This design was run with a modified .lib file in place of the original IHP SG13G2 PDK's. Gate delays, capacitances and power were changed (see the excerpt below), so these are not the results of the original IHP SG13G2. The PDK's .lef, .gds and wire RC files are unchanged.

===== config.mk =====
export PLATFORM = ihp-sg13g2
export DESIGN_NAME = seg_capture
export DESIGN_NICKNAME = d
export VERILOG_FILES = /design/src/rtl/seg_capture_pkg.sv /design/src/rtl/seg_to_hex.sv /design/src/rtl/seg_capture.sv
export VERILOG_INCLUDE_DIRS = /design/src /design/src/rtl
export SDC_FILE = /design/constraint.sdc
export NUM_CORES = 1
export LEC_CHECK = 0
export BUFFER_PORTS_ARGS = -buffer_cell sg13g2_buf_2
export CAP_MARGIN = 15
export CORE_MARGIN = 30
export CORE_UTILIZATION = 25
export DETAILED_ROUTE_END_ITERATION = 16
export GPL_ROUTABILITY_DRIVEN = 0
export HOLD_SLACK_MARGIN = 0.06
export LIB_FILES = /design/modified/sg13g2_stdcell_typ_1p20V_25C.lib
export PLACE_DENSITY = 0.41
export SLEW_MARGIN = 20
export SYNTH_ARGS = -nofsm -noshare
export SYNTH_HDL_FRONTEND = slang
export SYNTH_SLANG_ARGS = --single-unit

===== constraint.sdc =====
create_clock -name clk -period 1.92 [get_ports clk]
set_input_delay 0.192 -clock clk [delete_from_list [all_inputs] [get_ports clk]]
set_output_delay 0.192 -clock clk [all_outputs]
set_load 0.005 [all_outputs]

===== src/rtl/seg_defs.vh =====
// Segment patterns (g..a, active-high) shared by the encoder and decoder sides.
`ifndef SEG_DEFS_VH
`define SEG_DEFS_VH
`define SEG_0     7'h3F
`define SEG_1     7'h06
`define SEG_2     7'h5B
`define SEG_3     7'h4F
`define SEG_4     7'h66
`define SEG_5     7'h6D
`define SEG_6     7'h7D
`define SEG_7     7'h07
`define SEG_8     7'h7F
`define SEG_9     7'h6F
`define SEG_A     7'h77
`define SEG_B     7'h7C
`define SEG_C     7'h39
`define SEG_D     7'h5E
`define SEG_E     7'h79
`define SEG_F     7'h71
`define SEG_BLANK 7'h00
`endif


===== src/rtl/seg_capture_pkg.sv =====
// Shared types and an-decoding helpers for the seven-segment capture block.
package seg_capture_pkg;

  localparam logic [3:0] AN_BLANK = 4'hF;

  typedef struct packed {
    logic [3:0] an;
    logic [6:0] seg;
  } sample_t;

  // Exactly one digit enable pulled low.
  function automatic logic one_cold(input logic [3:0] an);
    case (an)
      4'hE, 4'hD, 4'hB, 4'h7: one_cold = 1'b1;
      default:                one_cold = 1'b0;
    endcase
  endfunction

  function automatic logic [1:0] cold_idx(input logic [3:0] an);
    case (an)
      4'hD:    cold_idx = 2'd1;
      4'hB:    cold_idx = 2'd2;
      4'h7:    cold_idx = 2'd3;
      default: cold_idx = 2'd0;
    endcase
  endfunction

endpackage


===== src/rtl/seg_to_hex.sv =====
// Combinational segment-pattern to hex-nibble decoder; ok low for unknown patterns.
// Zero latency, no flow control.
`include "seg_defs.vh"

module seg_to_hex
  import seg_capture_pkg::*;
(
  input  logic [6:0] pattern,
  output logic [3:0] nibble,
  output logic       ok
);

  always_comb begin
    nibble = 4'h0;
    ok     = 1'b1;
    case (pattern)
      `SEG_0: nibble = 4'h0;
      `SEG_1: nibble = 4'h1;
      `SEG_2: nibble = 4'h2;
      `SEG_3: nibble = 4'h3;
      `SEG_4: nibble = 4'h4;
      `SEG_5: nibble = 4'h5;
      `SEG_6: nibble = 4'h6;
      `SEG_7: nibble = 4'h7;
      `SEG_8: nibble = 4'h8;
      `SEG_9: nibble = 4'h9;
      `SEG_A: nibble = 4'hA;
      `SEG_B: nibble = 4'hB;
      `SEG_C: nibble = 4'hC;
      `SEG_D: nibble = 4'hD;
      `SEG_E: nibble = 4'hE;
      `SEG_F: nibble = 4'hF;
      default: ok = 1'b0;
    endcase
  end

endmodule


===== src/rtl/seg_capture.sv =====
// Recovers a 16-bit word from a multiplexed seven-segment scan; STABLE-sample debounce per digit.
// Slot write STABLE edges after a change, valid one cycle later; no backpressure (pulses only).
`include "seg_defs.vh"

module seg_capture
  import seg_capture_pkg::*;
#(
  parameter int STABLE  = 4,
  parameter int TIMEOUT = 65536
) (
  input  logic        clk,
  input  logic        rst,
  input  logic [3:0]  an,
  input  logic [6:0]  seg,
  output logic [15:0] value,
  output logic        valid,
  output logic        err,
  output logic [1:0]  err_digit,
  output logic        stale
);

  localparam int            TW      = $clog2(TIMEOUT);
  localparam logic [TW-1:0] TMAX    = TW'(TIMEOUT - 1);
  localparam logic [TW-1:0] TPRE    = TW'(TIMEOUT - 2);
  localparam logic [7:0]    CNT_SAT = 8'(STABLE);
  localparam logic [7:0]    CNT_ARM = 8'(STABLE - 1);

  sample_t       sample, prev;
  logic [7:0]    cnt;
  logic [3:0]    seen, seen_nx;
  logic [15:0]   shadow, shadow_nx;
  logic [TW-1:0] tmo;

  logic       same, accept, live, cap, bad, complete, ok;
  logic [1:0] idx;
  logic [3:0] nib;

  seg_to_hex u_dec (
    .pattern (seg),
    .nibble  (nib),
    .ok      (ok)
  );

  // Acceptance fires only on the edge cnt climbs to STABLE, so it happens once per dwell.
  always_comb begin
    sample    = '{an: an, seg: seg};
    same      = (sample == prev);
    accept    = same && (cnt == CNT_ARM);
    live      = accept && one_cold(an);
    idx       = cold_idx(an);
    cap       = live && ok;
    bad       = live && !ok;
    shadow_nx = shadow;
    seen_nx   = seen;
    if (cap) begin
      shadow_nx[{idx, 2'b00} +: 4] = nib;
      seen_nx[idx]                 = 1'b1;
    end
    complete = cap && (seen_nx == 4'hF);
  end

  always_ff @(posedge clk) begin
    if (rst) begin
      prev      <= '{an: AN_BLANK, seg: `SEG_BLANK};
      cnt       <= 8'd0;
      seen      <= 4'h0;
      shadow    <= 16'h0;
      value     <= 16'h0;
      valid     <= 1'b0;
      err       <= 1'b0;
      err_digit <= 2'd0;
      stale     <= 1'b1;
      tmo       <= '0;
    end else begin
      prev  <= sample;
      valid <= complete;
      err   <= bad;
      if (!same)
        cnt <= 8'd1;
      else if (cnt != CNT_SAT)
        cnt <= cnt + 8'd1;
      if (bad)
        err_digit <= idx;
      shadow <= shadow_nx;
      if (complete) begin
        value <= shadow_nx;
        seen  <= 4'h0;
        stale <= 1'b0;
        tmo   <= '0;
      end else begin
        seen <= seen_nx;
        // Partial frames are dropped once when the counter saturates; later digits start afresh.
        if (tmo != TMAX) begin
          tmo <= tmo + TW'(1);
          if (tmo == TPRE) begin
            stale <= 1'b1;
            seen  <= 4'h0;
          end
        end
      end
    end
  end

endmodule


===== ihp-sg13g2_excerpts/config.mk =====
# From ihp-sg13g2/config.mk (excerpt)
# A value set with ?= is a default, which the design's own settings replace.
export DONT_USE_CELLS += \
sg13g2_lgcp_1 \
sg13g2_sighold \
sg13g2_slgcp_1 \
sg13g2_dfrbp_2
export IO_PLACER_V ?= Metal2
export IO_PLACER_H ?= Metal3
export CORE_MARGIN ?= 17.5
export PLACE_DENSITY ?= 0.65
export MIN_ROUTING_LAYER    ?= Metal2
export MAX_ROUTING_LAYER    ?= Metal5

===== ihp-sg13g2_excerpts/tech.lef =====
# From ihp-sg13g2/lef/sg13g2_tech.lef (excerpt)
LAYER Metal2
  TYPE ROUTING ;
  DIRECTION VERTICAL ;
  PITCH 0.48 ;
  WIDTH 0.20 ;
END Metal2
LAYER Metal3
  TYPE ROUTING ;
  DIRECTION HORIZONTAL ;
  PITCH 0.42 ;
  WIDTH 0.20 ;
END Metal3
LAYER Metal4
  TYPE ROUTING ;
  DIRECTION VERTICAL ;
  PITCH 0.48 ;
  WIDTH 0.20 ;
END Metal4
LAYER Metal5
  TYPE ROUTING ;
  DIRECTION HORIZONTAL ;
  PITCH 0.42 ;
  WIDTH 0.20 ;
END Metal5
# From ihp-sg13g2/lef/sg13g2_stdcell.lef (excerpt)
SITE CoreSite
  CLASS CORE ;
  SIZE 0.48 BY 3.78 ;
END CoreSite

===== ihp-sg13g2_excerpts/setRC.tcl =====
# From ihp-sg13g2/setRC.tcl (excerpt)
# Resistance in kohm and capacitance in pF, per um of wire. Final timing uses extracted values instead.
set_layer_rc -layer Metal2 -resistance 2.53519E-03 -capacitance 1.69121E-04
set_layer_rc -layer Metal3 -resistance 1.54329E-03 -capacitance 1.82832E-04
set_layer_rc -layer Metal4 -resistance 6.31424E-04 -capacitance 1.66454E-04
set_layer_rc -layer Metal5 -resistance 6.84051E-04 -capacitance 8.57431E-05
set_wire_rc -signal -resistance 2.07259E-03 -capacitance 1.73072E-04
set_wire_rc -clock -resistance 2.48603E-03 -capacitance 1.44812E-04

===== ihp-sg13g2_excerpts/modified/cells.lib =====
/* modified .lib: these are not the original PDK's values */
/* Excerpt of the modified library that the flow read. Cells: for some kinds of gate, the type with
   the most total area after synthesis of run 1. It also covers part of the worst setup path after
   synthesis of run 1. Delay tables are given for some arcs of that path, cut to the rows and
   columns near its slews and loads. Further tables are examples, with their first few index points
   only. Everything else is left out. */
/* /design/modified/sg13g2_stdcell_typ_1p20V_25C.lib (modified) */
library (sg13g2_stdcell_typ_1p20V_25C) {
  delay_model : table_lookup;
  capacitive_load_unit (1,pf);
  leakage_power_unit : "1pW";
  time_unit : "1ns";
  voltage_unit : "1V";
  input_threshold_pct_fall : 50;
  input_threshold_pct_rise : 50;
  nom_voltage : 1.2;
  output_threshold_pct_fall : 50;
  output_threshold_pct_rise : 50;
  slew_lower_threshold_pct_fall : 20;
  slew_lower_threshold_pct_rise : 20;
  slew_upper_threshold_pct_fall : 80;
  slew_upper_threshold_pct_rise : 80;
  power_lut_template (POWER_7x7ds1) {
    variable_1 : input_transition_time;
    variable_2 : total_output_net_capacitance;
  }
  lu_table_template (TIMING_DELAY_7x7ds1) {
    variable_1 : input_net_transition;
    variable_2 : total_output_net_capacitance;
  }
  power_lut_template (passive_POWER_7x1ds1) {
    variable_1 : input_transition_time;
  }
  cell (sg13g2_a21oi_1) {
    area : 9.072;
    cell_leakage_power : 154.544;
    pin (Y) {
      direction : "output";
      function : "!((A1*A2)+B1)";
      timing () {
        related_pin : "A1";
        timing_sense : negative_unate;
        timing_type : combinational;
        cell_fall (TIMING_DELAY_7x7ds1) {
          index_1 ("0.0186, 0.0966");
          index_2 ("0.001, 0.0234, 0.039");
          values ( \
            "0.0406718, 0.138305, 0.204252", \
            "0.0706916, 0.181576, 0.248118" \
          );
        }
      }
    }
    pin (A1) {
      direction : "input";
      capacitance : 0.0044606;
    }
    pin (A2) {
      direction : "input";
      capacitance : 0.00451325;
    }
    pin (B1) {
      direction : "input";
      capacitance : 0.00425987;
    }
  }
  cell (sg13g2_and2_1) {
    area : 9.072;
    cell_leakage_power : 165.132;
    pin (X) {
      direction : "output";
      function : "(A*B)";
      timing () {
        related_pin : "A";
        timing_sense : positive_unate;
        timing_type : combinational;
        cell_rise (TIMING_DELAY_7x7ds1) {
          index_1 ("0.0186, 0.0966, 0.174");
          index_2 ("0.001, 0.0234");
          values ( \
            "0.0397785, 0.0810492", \
            "0.0590923, 0.100947", \
            "0.0717666, 0.114117" \
          );
        }
      }
    }
    pin (A) {
      direction : "input";
      capacitance : 0.00277139;
    }
    pin (B) {
      direction : "input";
      capacitance : 0.00276437;
    }
  }
  cell (sg13g2_buf_4) {
    area : 14.5152;
    pin (X) {
      direction : "output";
      function : "A";
      timing () {
        related_pin : "A";
        timing_sense : positive_unate;
        timing_type : combinational;
        cell_fall (TIMING_DELAY_7x7ds1) {
          index_1 ("0.0186, 0.0966, 0.174");
          index_2 ("0.001, 0.0936");
          values ( \
            "0.0693135, 0.140577", \
            "0.110828, 0.183211", \
            "0.138223, 0.212921" \
          );
        }
      }
    }
    pin (A) {
      direction : "input";
      capacitance : 0.00522003;
    }
  }
  cell (sg13g2_buf_8) {
    area : 23.5872;
    cell_leakage_power : 935.132;
    pin (X) {
      direction : "output";
      function : "A";
      timing () {
        related_pin : "A";
        timing_sense : positive_unate;
        timing_type : combinational;
        cell_fall (TIMING_DELAY_7x7ds1) {
          index_1 ("0.0186, 0.0966, 0.174");
          index_2 ("0.001, 0.1872");
          values ( \
            "0.0699753, 0.142728", \
            "0.11122, 0.185316", \
            "0.13868, 0.215178" \
          );
        }
      }
    }
    pin (A) {
      direction : "input";
      capacitance : 0.0120777;
    }
  }
  cell (sg13g2_dfrbpq_1) {
    area : 48.9888;
    cell_leakage_power : 816.826;
    pin (Q) {
      direction : "output";
      function : "IQ";
      timing () {
        related_pin : "CLK";
        timing_sense : non_unate;
        timing_type : rising_edge;
        cell_rise (TIMING_DELAY_7x7ds1) {
          index_1 ("0.0186, 0.0966, 0.174");
          index_2 ("0.001, 0.0234, 0.039");
          values ( \
            "0.12505, 0.177245, 0.211898", \
            "0.155106, 0.207762, 0.242507", \
            "0.175642, 0.2282, 0.262937" \
          );
        }
      }
    }
    pin (CLK) {
      direction : "input";
      capacitance : 0.00312974;
      internal_power () {
        rise_power (passive_POWER_7x1ds1) {
          index_1 ("0.0186, 0.0966");
          values ( \
            "0.0213203, 0.0205748" \
          );
        }
      }
    }
    pin (D) {
      direction : "input";
      capacitance : 0.00160417;
    }
    pin (RESET_B) {
      direction : "input";
      capacitance : 0.00574793;
    }
    ff (IQ,IQN) {
      clear : "RESET_B'";
      clocked_on : "CLK";
      next_state : "D";
    }
  }
  cell (sg13g2_inv_1) {
    area : 5.4432;
    cell_leakage_power : 91.9847;
    pin (Y) {
      direction : "output";
      function : "!(A)";
      timing () {
        related_pin : "A";
        timing_sense : negative_unate;
        timing_type : combinational;
        cell_rise (TIMING_DELAY_7x7ds1) {
          index_1 ("0.0186, 0.0966");
          index_2 ("0.001, 0.0234, 0.039");
          values ( \
            "0.0199478, 0.08235, 0.124293", \
            "0.0386384, 0.123558, 0.167172" \
          );
        }
      }
    }
    pin (A) {
      direction : "input";
      capacitance : 0.00301082;
    }
  }
  cell (sg13g2_mux2_1) {
    area : 18.144;
    cell_leakage_power : 357.192;
    pin (X) {
      direction : "output";
      function : "(!S*A0)+(S*A1)";
      timing () {
        related_pin : "A0";
        timing_sense : positive_unate;
        timing_type : combinational;
        cell_rise (TIMING_DELAY_7x7ds1) {
          index_1 ("0.0186, 0.0966, 0.174");
          index_2 ("0.001, 0.0234");
          values ( \
            "0.0653205, 0.123709", \
            "0.0946831, 0.153347", \
            "0.114664, 0.174066" \
          );
        }
      }
      internal_power () {
        related_pin : "S";
        rise_power (POWER_7x7ds1) {
          index_1 ("0.0186, 0.0966, 0.174");
          index_2 ("0.001, 0.0234, 0.039");
          values ( \
            "0.0182443, 0.0190093, 0.0190646", \
            "0.0180607, 0.0187869, 0.0189043", \
            "0.017998, 0.0185819, 0.0187057" \
          );
        }
      }
    }
    pin (A0) {
      direction : "input";
      capacitance : 0.0030308;
    }
    pin (A1) {
      direction : "input";
      capacitance : 0.00314422;
    }
    pin (S) {
      direction : "input";
      capacitance : 0.00550484;
    }
  }
  cell (sg13g2_nand2_1) {
    area : 7.2576;
    cell_leakage_power : 176.303;
    pin (Y) {
      direction : "output";
      function : "!(A*B)";
    }
    pin (A) {
      direction : "input";
      capacitance : 0.00349198;
    }
    pin (B) {
      direction : "input";
      capacitance : 0.00360353;
    }
  }
  cell (sg13g2_nand2_2) {
    area : 10.8864;
    pin (Y) {
      direction : "output";
      function : "!(A*B)";
      timing () {
        related_pin : "A";
        timing_sense : negative_unate;
        timing_type : combinational;
        cell_rise (TIMING_DELAY_7x7ds1) {
          index_1 ("0.0186, 0.0966, 0.174");
          index_2 ("0.001, 0.0468");
          values ( \
            "0.0161514, 0.0684875", \
            "0.0307878, 0.102188", \
            "0.0378598, 0.128741" \
          );
        }
      }
    }
    pin (A) {
      direction : "input";
      capacitance : 0.00676586;
    }
    pin (B) {
      direction : "input";
      capacitance : 0.00691289;
    }
  }
  cell (sg13g2_nor2_1) {
    area : 7.2576;
    cell_leakage_power : 156.725;
    pin (Y) {
      direction : "output";
      function : "!(A+B)";
      internal_power () {
        related_pin : "B";
        rise_power (POWER_7x7ds1) {
          index_1 ("0.0186, 0.0966, 0.174");
          index_2 ("0.001, 0.0234, 0.039");
          values ( \
            "0.0029629, 0.00351708, 0.00352041", \
            "0.00285225, 0.00318111, 0.00322822", \
            "0.00305664, 0.00315177, 0.00317702" \
          );
        }
      }
    }
    pin (A) {
      direction : "input";
      capacitance : 0.00325353;
    }
    pin (B) {
      direction : "input";
      capacitance : 0.00312339;
    }
  }
  cell (sg13g2_nor4_2) {
    area : 21.7728;
    pin (Y) {
      direction : "output";
      function : "!(A+B+C+D)";
      timing () {
        related_pin : "B";
        timing_sense : negative_unate;
        timing_type : combinational;
        cell_rise (TIMING_DELAY_7x7ds1) {
          index_1 ("0.0186, 0.0966");
          index_2 ("0.001, 0.0468");
          values ( \
            "0.0649052, 0.232537", \
            "0.0803809, 0.248824" \
          );
        }
      }
    }
    pin (A) {
      direction : "input";
      capacitance : 0.006162;
    }
    pin (B) {
      direction : "input";
      capacitance : 0.00611736;
    }
    pin (C) {
      direction : "input";
      capacitance : 0.0060691;
    }
    pin (D) {
      direction : "input";
      capacitance : 0.00592135;
    }
  }
  cell (sg13g2_o21ai_1) {
    area : 9.072;
    cell_leakage_power : 149.435;
    pin (Y) {
      direction : "output";
      function : "!((A1+A2)*B1)";
      timing () {
        related_pin : "A1";
        timing_sense : negative_unate;
        timing_type : combinational;
        cell_rise (TIMING_DELAY_7x7ds1) {
          index_1 ("0.0186, 0.0966, 0.174");
          index_2 ("0.001, 0.0234");
          values ( \
            "0.0487943, 0.163248", \
            "0.0696043, 0.186903", \
            "0.0831353, 0.207148" \
          );
        }
      }
    }
    pin (A1) {
      direction : "input";
      capacitance : 0.00438302;
    }
    pin (A2) {
      direction : "input";
      capacitance : 0.00434278;
    }
    pin (B1) {
      direction : "input";
      capacitance : 0.00417252;
    }
  }
  cell (sg13g2_or2_1) {
    area : 9.072;
    cell_leakage_power : 165.449;
    pin (X) {
      direction : "output";
      function : "(A+B)";
      timing () {
        related_pin : "A";
        timing_sense : positive_unate;
        timing_type : combinational;
        cell_rise (TIMING_DELAY_7x7ds1) {
          index_1 ("0.0186, 0.0966");
          index_2 ("0.001, 0.0234");
          values ( \
            "0.0343837, 0.074628", \
            "0.0570535, 0.0976171" \
          );
        }
      }
    }
    pin (A) {
      direction : "input";
      capacitance : 0.00323406;
    }
    pin (B) {
      direction : "input";
      capacitance : 0.00300923;
    }
  }
  cell (sg13g2_tiehi) {
    area : 7.2576;
    cell_leakage_power : 74.3246;
    pin (L_HI) {
      direction : "output";
      function : "1";
    }
  }
  cell (sg13g2_xnor2_1) {
    area : 14.5152;
    cell_leakage_power : 251.249;
    pin (Y) {
      direction : "output";
      function : "!(A^B)";
      timing () {
        related_pin : "A";
        timing_sense : non_unate;
        timing_type : combinational;
        cell_rise (TIMING_DELAY_7x7ds1) {
          index_1 ("0.0186, 0.0966");
          index_2 ("0.001, 0.0234, 0.039");
          values ( \
            "0.042429, 0.145404, 0.215551", \
            "0.0639115, 0.170495, 0.240926" \
          );
        }
      }
    }
    pin (A) {
      direction : "input";
      capacitance : 0.00865756;
    }
    pin (B) {
      direction : "input";
      capacitance : 0.007836;
    }
  }
}

# results with the modified .lib
**The excerpt's cells in the synthesized netlist of run 1**

Instances and area:

| cell type | count | total area (sq um) |
|---|---|---|
| dfrbpq_1 | 76 | 3,723.1 |
| mux2_1 | 18 | 326.6 |
| nor2_1 | 42 | 304.8 |
| xnor2_1 | 21 | 304.8 |
| nand2_1 | 30 | 217.7 |
| a21oi_1 | 22 | 199.6 |
| buf_8 | 7 | 165.1 |
| o21ai_1 | 12 | 108.9 |
| or2_1 | 12 | 108.9 |
| and2_1 | 8 | 72.6 |
| inv_1 | 11 | 59.9 |
| buf_4 | 3 | 43.5 |
| nor4_2 | 1 | 21.8 |
| nand2_2 | 1 | 10.9 |
| tiehi | 1 | 7.3 |
| types not in the excerpt (25) | 145 | 1,549.3 |
| total | 410 | 7,224.8 |

**Slew, load and delay along the worst setup path after synthesis of run 1**

Ideal clock, no wire load.

- Path kind: input port to flip-flop
- Arrival at the input port: 0.1920 ns

Arcs:

| cell type | timing arc | edge in and out | input slew (ns) | fanout | output load (pF) | arc delay (ns) | output arrival (ns) |
|---|---|---|---|---|---|---|---|
| buf_4 | A to X | fall to fall | 0.0000 | 10 | 0.0363 | 0.0865 | 0.2785 |
| nand3b_1 | B to Y | fall to rise | 0.0462 | 2 | 0.0084 | 0.0490 | 0.3275 |
| a21oi_1 | A1 to Y | rise to fall | 0.0452 | 2 | 0.0094 | 0.0892 | 0.4167 |
| nor4_2 | B to Y | fall to rise | 0.0793 | 6 | 0.0404 | 0.2216 | 0.6382 |
| a21oi_2 | A2 to Y | rise to fall | 0.2387 | 5 | 0.0236 | 0.1673 | 0.8056 |
| nand2_2 | A to Y | fall to rise | 0.1139 | 2 | 0.0177 | 0.0600 | 0.8656 |
| buf_8 | A to X | rise to rise | 0.0491 | 10 | 0.0420 | 0.0964 | 0.9620 |
| nand2b_2 | B to Y | rise to fall | 0.0393 | 7 | 0.0316 | 0.0825 | 1.0445 |
| buf_8 | A to X | fall to fall | 0.0838 | 10 | 0.0622 | 0.1287 | 1.1732 |
| nor2_2 | A to Y | fall to rise | 0.0448 | 1 | 0.0016 | 0.0299 | 1.2031 |

- Arrival: 1.2031 ns
- Data required time: 1.8274 ns
- Path slack: 0.6243 ns

# results with the modified .lib
==> results.json, run 1 <==
{
  "synth_largest_area_cell": "dfrbpq_1",
  "numPortBuffers": 33,
  "worstSetupPathType": "in2reg",
  "die_h_um": 230,
  "grt_pass1_wl_um": 19900,
  "route.vias.total": 2930,
  "finalHoldViolCount": 0,
  "reg2reg_depth": 9,
  "power_uw": 6710,
  "drt_iter0_markers": 126,
  "drive_above_1_share_pct": 14.23,
  "routedWlPerCell_um": 23.23,
  "yosysSeqAreaShare_pct": 51.53,
  "fanout_violations": 1,
  "dieArea_mm2": 0.05290,
  "clock_latency_ps": 400,
  "h-tree-depth": 4,
  "tightest_slew_ps": 374.8,
  "final_cell_mix": "dfrbpq_1 (76), tiehi (76), nor2_1 (42)",
  "cts.path.max_buffers": 2,
  "yosys_warnings": 1,
  "rows": 44,
  "hold_depth": 3,
  "max_cap_viol_count": 0,
  "syn_area_mm2": 0.007225,
  "overflow": 0,
  "antenna_left": 0,
  "crit_arrival_ps": 1960,
  "cts_tree": "built",
  "tap_cells": 0,
  "grt_usage_pct": 3.448,
  "initial_core_util_pct": 25.64,
  "ys.flop_type": "dfrbpq_1",
  "drt-total-wl_um": 12890,
  "clk_transition_reported_paths_ps": 40,
  "synth_cell_types": 40,
  "cp.required_ps": 2210,
  "reg2reg_slack_ps": 480,
  "use_metal3_pct": 5.708,
  "route.metal4.wl_um": 180,
  "first_global_vias": 3130,
  "diodes": 0,
  "ir_drop_v": 0.006416,
  "dr_wl_metal3_um": 5852,
  "maxSlewHeadroom_pct": 85.05,
  "fmax_mhz": 599.2,
  "grt_max_degree": 17,
  "ioPinCount": 34,
  "tns_ps": 0,
  "synth_area_leaders": "dfrbpq_1 (52%), mux2_1 (4.5%), nor2_1 (4.2%)",
  "finalCriticalPeriod_ps": 1669,
  "hold_end": "prev[3]$_SDFF_PP0_",
  "via_per_inst": 5.279,
  "cts_made_buffers": 17,
  "startpoint_type": "input pin",
  "grt.busiest_layer": "Metal2",
  "synthesis.instances": 410,
  "drc": 0,
  "num-nets-final": 566,
  "leakagePower_uw": 1.619,
  "areaGrowthSynthToFinish_pct": 23.13,
  "status": "complete, but fails checks",
  "finalSetupViolations": 0,
  "cts_num_sinks": 76,
  "final-seq-area_mm2": 0.003723,
  "power_density_mw_per_mm2": 754.3,
  "finalCritPeriodShare_pct": 86.92,
  "wl_metal2_um": 6857,
  "chipWidth_um": 230,
  "crit_fanout": 7,
  "rr_endpoint": "value[13]$_SDFFE_PP0P_",
  "antenna_found_initial": 0,
  "violations": "fanout limit",
  "hp-start": "seg[3]",
  "critPathCaptureType": "register",
  "gr-usage-metal4_pct": 0,
  "grt_use_metal2_pct": 8.359,
  "coreArea_mm2": 0.02818,
  "rsz0062_at_grt": "no",
  "n_fill_cell": 1882,
  "ys_ff_latch": 76,
  "synth_area_per_cell_um2": 17.62,
  "multi_input_area_mm2": 0.003166,
  "slew_viol_final": 0,
  "synth_top_area_share_pct": 51.53,
  "cts-root-buf": "buf_8",
  "dr.pass1.iters": 4,
  "post_cts_resized": 0,
  "finalClockSkew_ps": 5.669,
  "post-dp-hpwl_um": 9946,
  "reg2reg_from": "cnt[4]$_SDFFE_PP0P_",
  "min_path_type": "in2reg"
}
## worst max path at each step
stage,depth (start not counted),endpoint,startpoint,slack [ps]
CTS,12,seen[3]$_SDFF_PP0_,seg[4],250
global placement,10,value[14]$_SDFFE_PP0P_,seg[6],180
global route,12,seen[3]$_SDFF_PP0_,seg[4],100
floorplan,10,tmo[15]$_SDFFE_PP0P_,seg[0],620
detailed placement,11,value[13]$_SDFFE_PP0P_,seg[6],180
finish,12,seen[3]$_SDFF_PP0_,seg[4],250
## state kept, by name, summed over array words and instances, names as in the netlist
| register | count |
|---|---|
| err | 1 |
| shadow | 16 |
| value | 16 |
| tmo | 16 |
| err_digit | 2 |
| seen | 4 |
| stale | 1 |
| valid | 1 |
| cnt | 8 |
| prev | 11 |
## critical path, cell delays in order
cell and delay [ps]:
dlygate4sd3_1 400, buf_2 150, buf_1 170, nand2_1 60
or2_1 50, a21oi_1 70, nor3_2 180, a21oi_2 170
nand2_2 100, buf_1 190, nand2_1 120, a21oi_1 90
## area by class of cell
type                       instances  area share (%)
clock buffer                      21           8.750
inverter                          12          0.7546
multi-input combinational        304           35.59
sequential                        76           41.85
tie                               76           6.200
timing repair buffer              66           6.853
## cell usage after synthesis, drive strengths merged, types with 2 or more instances
cell type / n
a21o: 2
a21oi: 26
a22oi: 4
and2: 8
and3: 3
buf: 17
dfrbpq: 76
inv: 12
mux2: 18
nand2: 31
nand2b: 17
nand3: 18
nand3b: 5
nand4: 10
nor2: 51
nor2b: 26
nor3: 15
nor4: 3
o21ai: 12
or2: 13
or3: 4
or4: 3
xnor2: 21
xor2: 12
## metrics by stage
| stage | hold slack (ps) | util, % | std cells | cell area (µm²) | setup WS (ps) |
|---|---|---|---|---|---|
| after global placement | 222.9 | 28.40 | 527 | 8003 | 184.9 |
| after floorplan | 205.6 | - | 485 | 7769 | 624.3 |
| final | 110.2 | 31.57 | 555 | 8896 | 251.1 |
| after global routing | 110.0 | 31.57 | 555 | 8896 | 97.99 |
| after detailed placement | 219.0 | 28.40 | 527 | 8003 | 181.8 |
| after CTS | 87.23 | 31.57 | 555 | 8896 | 246.1 |
## power breakdown
| group | switching (µW) | internal (µW) |
|---|---|---|
| combinational | 102 | 80.9 |
| clock | 641 | 1730 |
| sequential | 8.96 | 4140 |
| total | 752 | 5960 |
## per-layer routing
| metal | vias to the layer above | part of all wire, % |
|---|---|---|
| Metal1 | 1651 | - |
| Metal4 | 0 | 1.4 |
| Metal2 | 1245 | 53 |
| Metal3 | 34 | 45 |
| Metal5 | - | 0 |
## what timing repair did
action | CTS | global route
setup endpoints to repair | 0 | 0
hold endpoints to repair | 10 | 0
hold buffers | 7 | 0
setup buffers | 0 | 0
## cell families after synthesis
| logic type | Yosys count | share of synthesized area [%] |
|---|---|---|
| buffers and inverters | 29 | 4.546 |
| DFF | 76 | 51.53 |
| other | 1 | 0.1005 |
| muxes | 18 | 4.520 |
| AOI/OAI and AO/OA | 45 | 6.226 |
| and+or+nand+nor | 208 | 26.44 |
| xor gates and xnor gates | 33 | 6.630 |
Power figures use the tool's default switching activity.
==> run 2: changes to the inputs <==
--- a/config.mk
+++ b/config.mk
@@ -12,6 +12,7 @@
 export CORE_UTILIZATION = 25
 export DETAILED_ROUTE_END_ITERATION = 16
 export GPL_ROUTABILITY_DRIVEN = 0
+export GPL_TIMING_DRIVEN = 0
 export HOLD_SLACK_MARGIN = 0.06
 export LIB_FILES = /design/modified/sg13g2_stdcell_typ_1p20V_25C.lib
 export PLACE_DENSITY = 0.41
# results with the modified .lib
==> run 2 against run 1 <==
Effect of this change: the flow still finishes with violations (fanout limit); critical path depth increased by 3; utilization increased by 0.52 points; die area did not move; flip-flop and latch count stayed put; count of clock-buffer cells in the layout is the same; worst setup slack worse by 34 ps; register-to-register slack lost 230 ps; first-iteration DRC count fell by 16%; critical endpoint is now value[14]$_SDFFE_PP0P_; largest cell class unchanged.
==> results.json, run 2 (same netlist as run 1, synthesis figures left out) <==
{
  "critPathCaptureType": "register",
  "tns_ps": 0,
  "ir_drop_v": 0.01141,
  "rsz0062_at_grt": "no",
  "h-tree-depth": 4,
  "maxSlewHeadroom_pct": 86.98,
  "n_fill_cell": 1881,
  "diodes": 0,
  "rows": 44,
  "leakagePower_uw": 1.610,
  "cts_num_sinks": 76,
  "drt-total-wl_um": 14190,
  "first_global_vias": 3258,
  "antenna_found_initial": 0,
  "top_regs": "shadow (16), tmo (16), value (16)",
  "finalHoldViolCount": 0,
  "routedWlPerCell_um": 25.39,
  "slew_viol_final": 0,
  "chipWidth_um": 230,
  "max_cap_viol_count": 0,
  "route.vias.total": 3020,
  "drc": 0,
  "finalSetupViolations": 0,
  "grt_max_degree": 17,
  "num-nets-final": 570,
  "dieArea_mm2": 0.05290,
  "tightest_slew_ps": 326.5,
  "cts_tree": "built",
  "numPortBuffers": 31,
  "cp.required_ps": 2210,
  "tap_cells": 0,
  "post-dp-hpwl_um": 11110,
  "finalCritPeriodShare_pct": 88.70,
  "power_density_mw_per_mm2": 743.9,
  "fanout_violations": 1,
  "crit_fanout": 8,
  "via_per_inst": 5.403,
  "clk_transition_reported_paths_ps": 40,
  "drt_iter0_markers": 106,
  "status": "complete, but fails checks",
  "grt_pass1_wl_um": 22100,
  "antenna_left": 0,
  "finalClockSkew_ps": 7.921,
  "initial_core_util_pct": 25.64,
  "final_util_pct": 32.08,
  "areaGrowthSynthToFinish_pct": 25.14,
  "coreArea_mm2": 0.02818,
  "violations": "fanout limit",
  "drive_above_1_share_pct": 15.74,
  "grt_usage_pct": 3.873,
  "dr.pass1.iters": 4,
  "ioPinCount": 34,
  "finalCriticalPeriod_ps": 1703,
  "clock_latency_ps": 400,
  "startpoint_type": "input pin",
  "overflow": 0,
  "crit_arrival_ps": 1990,
  "cts-root-buf": "buf_8",
  "worstSetupPathType": "in2reg",
  "cts.path.max_buffers": 2,
  "fmax_mhz": 587.2,
  "cts_made_buffers": 17,
  "min_path_type": "in2reg",
  "final_cell_mix": "dfrbpq_1 (76), tiehi (76), nor2_1 (42)",
  "die_h_um": 230
}
-- run 2: changes by cell type in the layout (fill, tap and decap cells not counted) --
cell | previous run | this run
buf_1 | 26 | 23
buf_2 | 37 | 36
buf_4 | 0 | 3
buf_8 | 1 | 8
dlygate4sd3_1 | 7 | 5
-- run 2: per-stage QoR --
step | instances | hold WS [ps] | total power (µW) | setup slack, ps | cell area (µm²)
floorplan | 485 | 205.6 | 4333 | 624.3 | 7769
global route | 559 | 129.7 | 6877 | 29.41 | 9041
finish | 559 | 116.5 | 6726 | 217.0 | 9041
global placement | 516 | 218.3 | 4380 | 176.4 | 8050
CTS | 558 | 63.95 | 6776 | 15.63 | 9018
detailed placement | 532 | 216.8 | 4391 | -455.5 | 8167
-- run 2: final cells by class --
cell class / instances / area (µm²) / area share (%)
flip-flops and latches: 76 / 3723 / 41.18
clock buffers: 21 / 778.4 / 8.609
inverters: 12 / 67.13 / 0.7425
plain buffers: 17 / 261.3 / 2.890
multi-input cells: 304 / 3166 / 35.02
repair buffers: 53 / 493.5 / 5.459
tie cells: 76 / 551.6 / 6.101
-- run 2: critical path, stage by stage --
cell and delay, ps:
buf_2 90, buf_8 90, buf_1 250, xnor2_1 120
nand3_1 90, nor3_2 190, nand2_1 90, a21oi_2 160
nand2_2 100, buf_8 110, buf_2 150, buf_8 120
buf_2 130, nand2_1 50, a21oi_1 60
-- run 2: where the power goes --
group          internal [µW]  switching (µW)
Sequential              4140            8.83
Combinational           91.6             110
Clock                   1730             637
-- run 2: timing repair --
action,CTS,global route
hold buffers,4,1
pin swaps,1,0
gates resized for setup,0,4
hold endpoints to repair,4,5
setup buffers,1,0
endpoints found under the setup margin,3,8
-- run 2: final timing paths --
check             cells after the start  slack, ps                start                      to
setup / recovery                     15        220               seg[4]  value[14]$_SDFFE_PP0P_
hold / removal                        5        120                an[2]      seen[3]$_SDFF_PP0_
setup reg to reg                     12        250  cnt[4]$_SDFFE_PP0P_  value[14]$_SDFFE_PP0P_
hold reg to reg                       2        220   seen[0]$_SDFF_PP0_      seen[0]$_SDFF_PP0_
-- run 2: layer usage --
| metal | routed length (µm) | track usage [%] | up-vias |
|---|---|---|---|
| Metal5 | 0 | 0 | - |
| Metal1 | - | - | 1660 |
| Metal2 | 7245 | 8.939 | 1349 |
| Metal3 | 6893 | 6.764 | 11 |
| Metal4 | 52 | 0 | 0 |
==> run 3: changes to the inputs <==
--- a/config.mk
+++ b/config.mk
@@ -16,6 +16,7 @@
 export HOLD_SLACK_MARGIN = 0.06
 export LIB_FILES = /design/modified/sg13g2_stdcell_typ_1p20V_25C.lib
 export PLACE_DENSITY = 0.41
+export REMOVE_ABC_BUFFERS = 1
 export SLEW_MARGIN = 20
 export SYNTH_ARGS = -nofsm -noshare
 export SYNTH_HDL_FRONTEND = slang
# results with the modified .lib
==> run 3 against run 2 <==
Effect of this change: register-to-register slack better by 50 ps; sequential share of layout area up 0.71 points; the flow still finishes with violations (fanout limit); clock power about the same; global-route usage down 0.30 points; critical path depth down 2; utilization down 0.55 points; hold slack about the same; fmax down 0.35%; die area unchanged.
==> results.json, run 3 (same netlist as run 1, synthesis figures left out) <==
{
  "fmax_mhz": 585.1,
  "clock_latency_ps": 400,
  "cts_tree": "built",
  "violations": "fanout limit",
  "leakagePower_uw": 1.616,
  "areaGrowthSynthToFinish_pct": 23.00,
  "status": "complete, but fails checks",
  "ir_drop_v": 0.007195,
  "combPwrFrac_pct": 2.7,
  "cp.required_ps": 2210,
  "final_area_mm2": 0.008887,
  "diodes": 0,
  "coreArea_mm2": 0.02818,
  "p_clk_share_pct": 35.4,
  "finalCriticalPeriod_ps": 1709,
  "finalHoldViolCount": 0,
  "tightest_slew_ps": 375.3,
  "startpoint_type": "input pin",
  "drt-total-wl_um": 13190,
  "die_h_um": 230,
  "min_path_type": "in2reg",
  "top_regs": "shadow (16), tmo (16), value (16)",
  "finalClockSkew_ps": 8.464,
  "power_density_mw_per_mm2": 754.9,
  "numPortBuffers": 33,
  "power_uw": 6708,
  "h-tree-depth": 4,
  "n_fill_cell": 1892,
  "ioPinCount": 34,
  "post-dp-hpwl_um": 10110,
  "tap_cells": 0,
  "finalCritPeriodShare_pct": 89.02,
  "grt_usage_pct": 3.573,
  "pwr-share-seq_pct": 61.9,
  "worstSetupPathType": "in2reg",
  "cts.path.max_buffers": 2,
  "antenna_left": 0,
  "crit_fanout": 8,
  "rsz0062_at_grt": "no",
  "maxSlewHeadroom_pct": 85.03,
  "place_area_mm2": 0.007989,
  "slew_viol_final": 0,
  "overflow": 0,
  "antenna_found_initial": 0,
  "max_cap_viol_count": 0,
  "via_per_inst": 5.401,
  "cts_made_buffers": 17,
  "multi_input_area_mm2": 0.003166,
  "swShare_pct": 11.19,
  "clk_transition_reported_paths_ps": 40,
  "drc": 0,
  "dr.pass1.iters": 4,
  "p_sw_uw": 751.0,
  "grt_max_degree": 17,
  "critPathCaptureType": "register",
  "drive_above_1_share_pct": 14.44,
  "final_cell_mix": "dfrbpq_1 (76), tiehi (76), nor2_1 (42)",
  "fanout_violations": 1,
  "rows": 44,
  "chipWidth_um": 230,
  "grt_pass1_wl_um": 20550,
  "initial_core_util_pct": 25.64,
  "crit_arrival_ps": 2000,
  "route.vias.total": 2992,
  "routedWlPerCell_um": 23.81,
  "p_int_uw": 5956,
  "final-seq-area_mm2": 0.003723,
  "cts-root-buf": "buf_8",
  "dieArea_mm2": 0.05290,
  "first_global_vias": 3203,
  "drt_iter0_markers": 66,
  "finalSetupViolations": 0,
  "cts_num_sinks": 76,
  "num-nets-final": 565
}
-- run 3: cell count changes in the layout (fill, tap and decap cells not counted) --
cell | before | now
buf_2 | 36 | 37
buf_8 | 8 | 1
buf_4 | 3 | 1
buf_1 | 23 | 25
dlygate4sd3_1 | 5 | 6
-- run 3: area by class of cell --
| class | count | share of cell area, % |
|---|---|---|
| clock buffers | 21 | 8.759 |
| inverters | 12 | 0.7554 |
| flip-flops and latches | 76 | 41.89 |
| repair buffers | 65 | 6.758 |
| tie cells | 76 | 6.207 |
| multi-input cells | 304 | 35.63 |
-- run 3: worst paths after layout --
kind | start | end | slack (ps) | depth (start not counted)
setup reg to reg | cnt[4]$_SDFFE_PP0P_ | value[1]$_SDFFE_PP0P_ | 300 | 11
hold reg to reg | seen[2]$_SDFF_PP0_ | seen[2]$_SDFF_PP0_ | 230 | 2
hold / removal | seg[1] | prev[1]$_SDFF_PP0_ | 120 | 3
setup / recovery | seg[4] | value[1]$_SDFFE_PP0P_ | 210 | 13
-- run 3: metal layers --
metal   vias up  routed length [µm]  track usage [%]
Metal1     1649                   -                -
Metal2     1319                7013            8.544
Metal3       24                6080            6.010
Metal4        0                  99                0
Metal5        -                   0                0
-- run 3: repair_timing --
action | CTS | global route
setup buffers | 1 | 1
hold buffers | 6 | 0
pin swaps | 1 | 0
endpoints found under the setup margin | 9 | 4
hold endpoints to repair | 6 | 0
resized for setup | 6 | 0
-- run 3: worst max-delay path, stage by stage --
cell and delay [ps]:
buf_2 110, dlygate4sd3_1 450, inv_2 50, nand3_1 40, a21oi_1 100, nor3_2 190
a21oi_2 190, nand2_2 50, buf_2 140, buf_2 180, buf_2 170, nand2_1 60
a21oi_1 90
-- run 3: metrics by stage --
step	TNS, ps	hold slack (ps)	std cells	setup WS, ps	util (%)
after floorplan	0	205.6	468	530.4	-
after global placement	-320.3	216.9	501	-30.43	27.70
after detailed placement	-14340	217.9	526	-797.2	28.35
after CTS	0	90.53	553	81.12	31.51
after global routing	0	118.7	554	92.04	31.53
final	0	116.2	554	210.9	31.53
-- run 3: power groups by stage --
stage / logic [µW] / clock network [µW] / registers (µW)
2_1_floorplan: 100 / 0 / 4200
3_3_place_gp: 159 / 0 / 4200
3_5_place_dp: 172 / 0 / 4200
4_1_cts: 184 / 2420 / 4150
5_1_grt: 203 / 2490 / 4150
6_report: 183 / 2370 / 4150
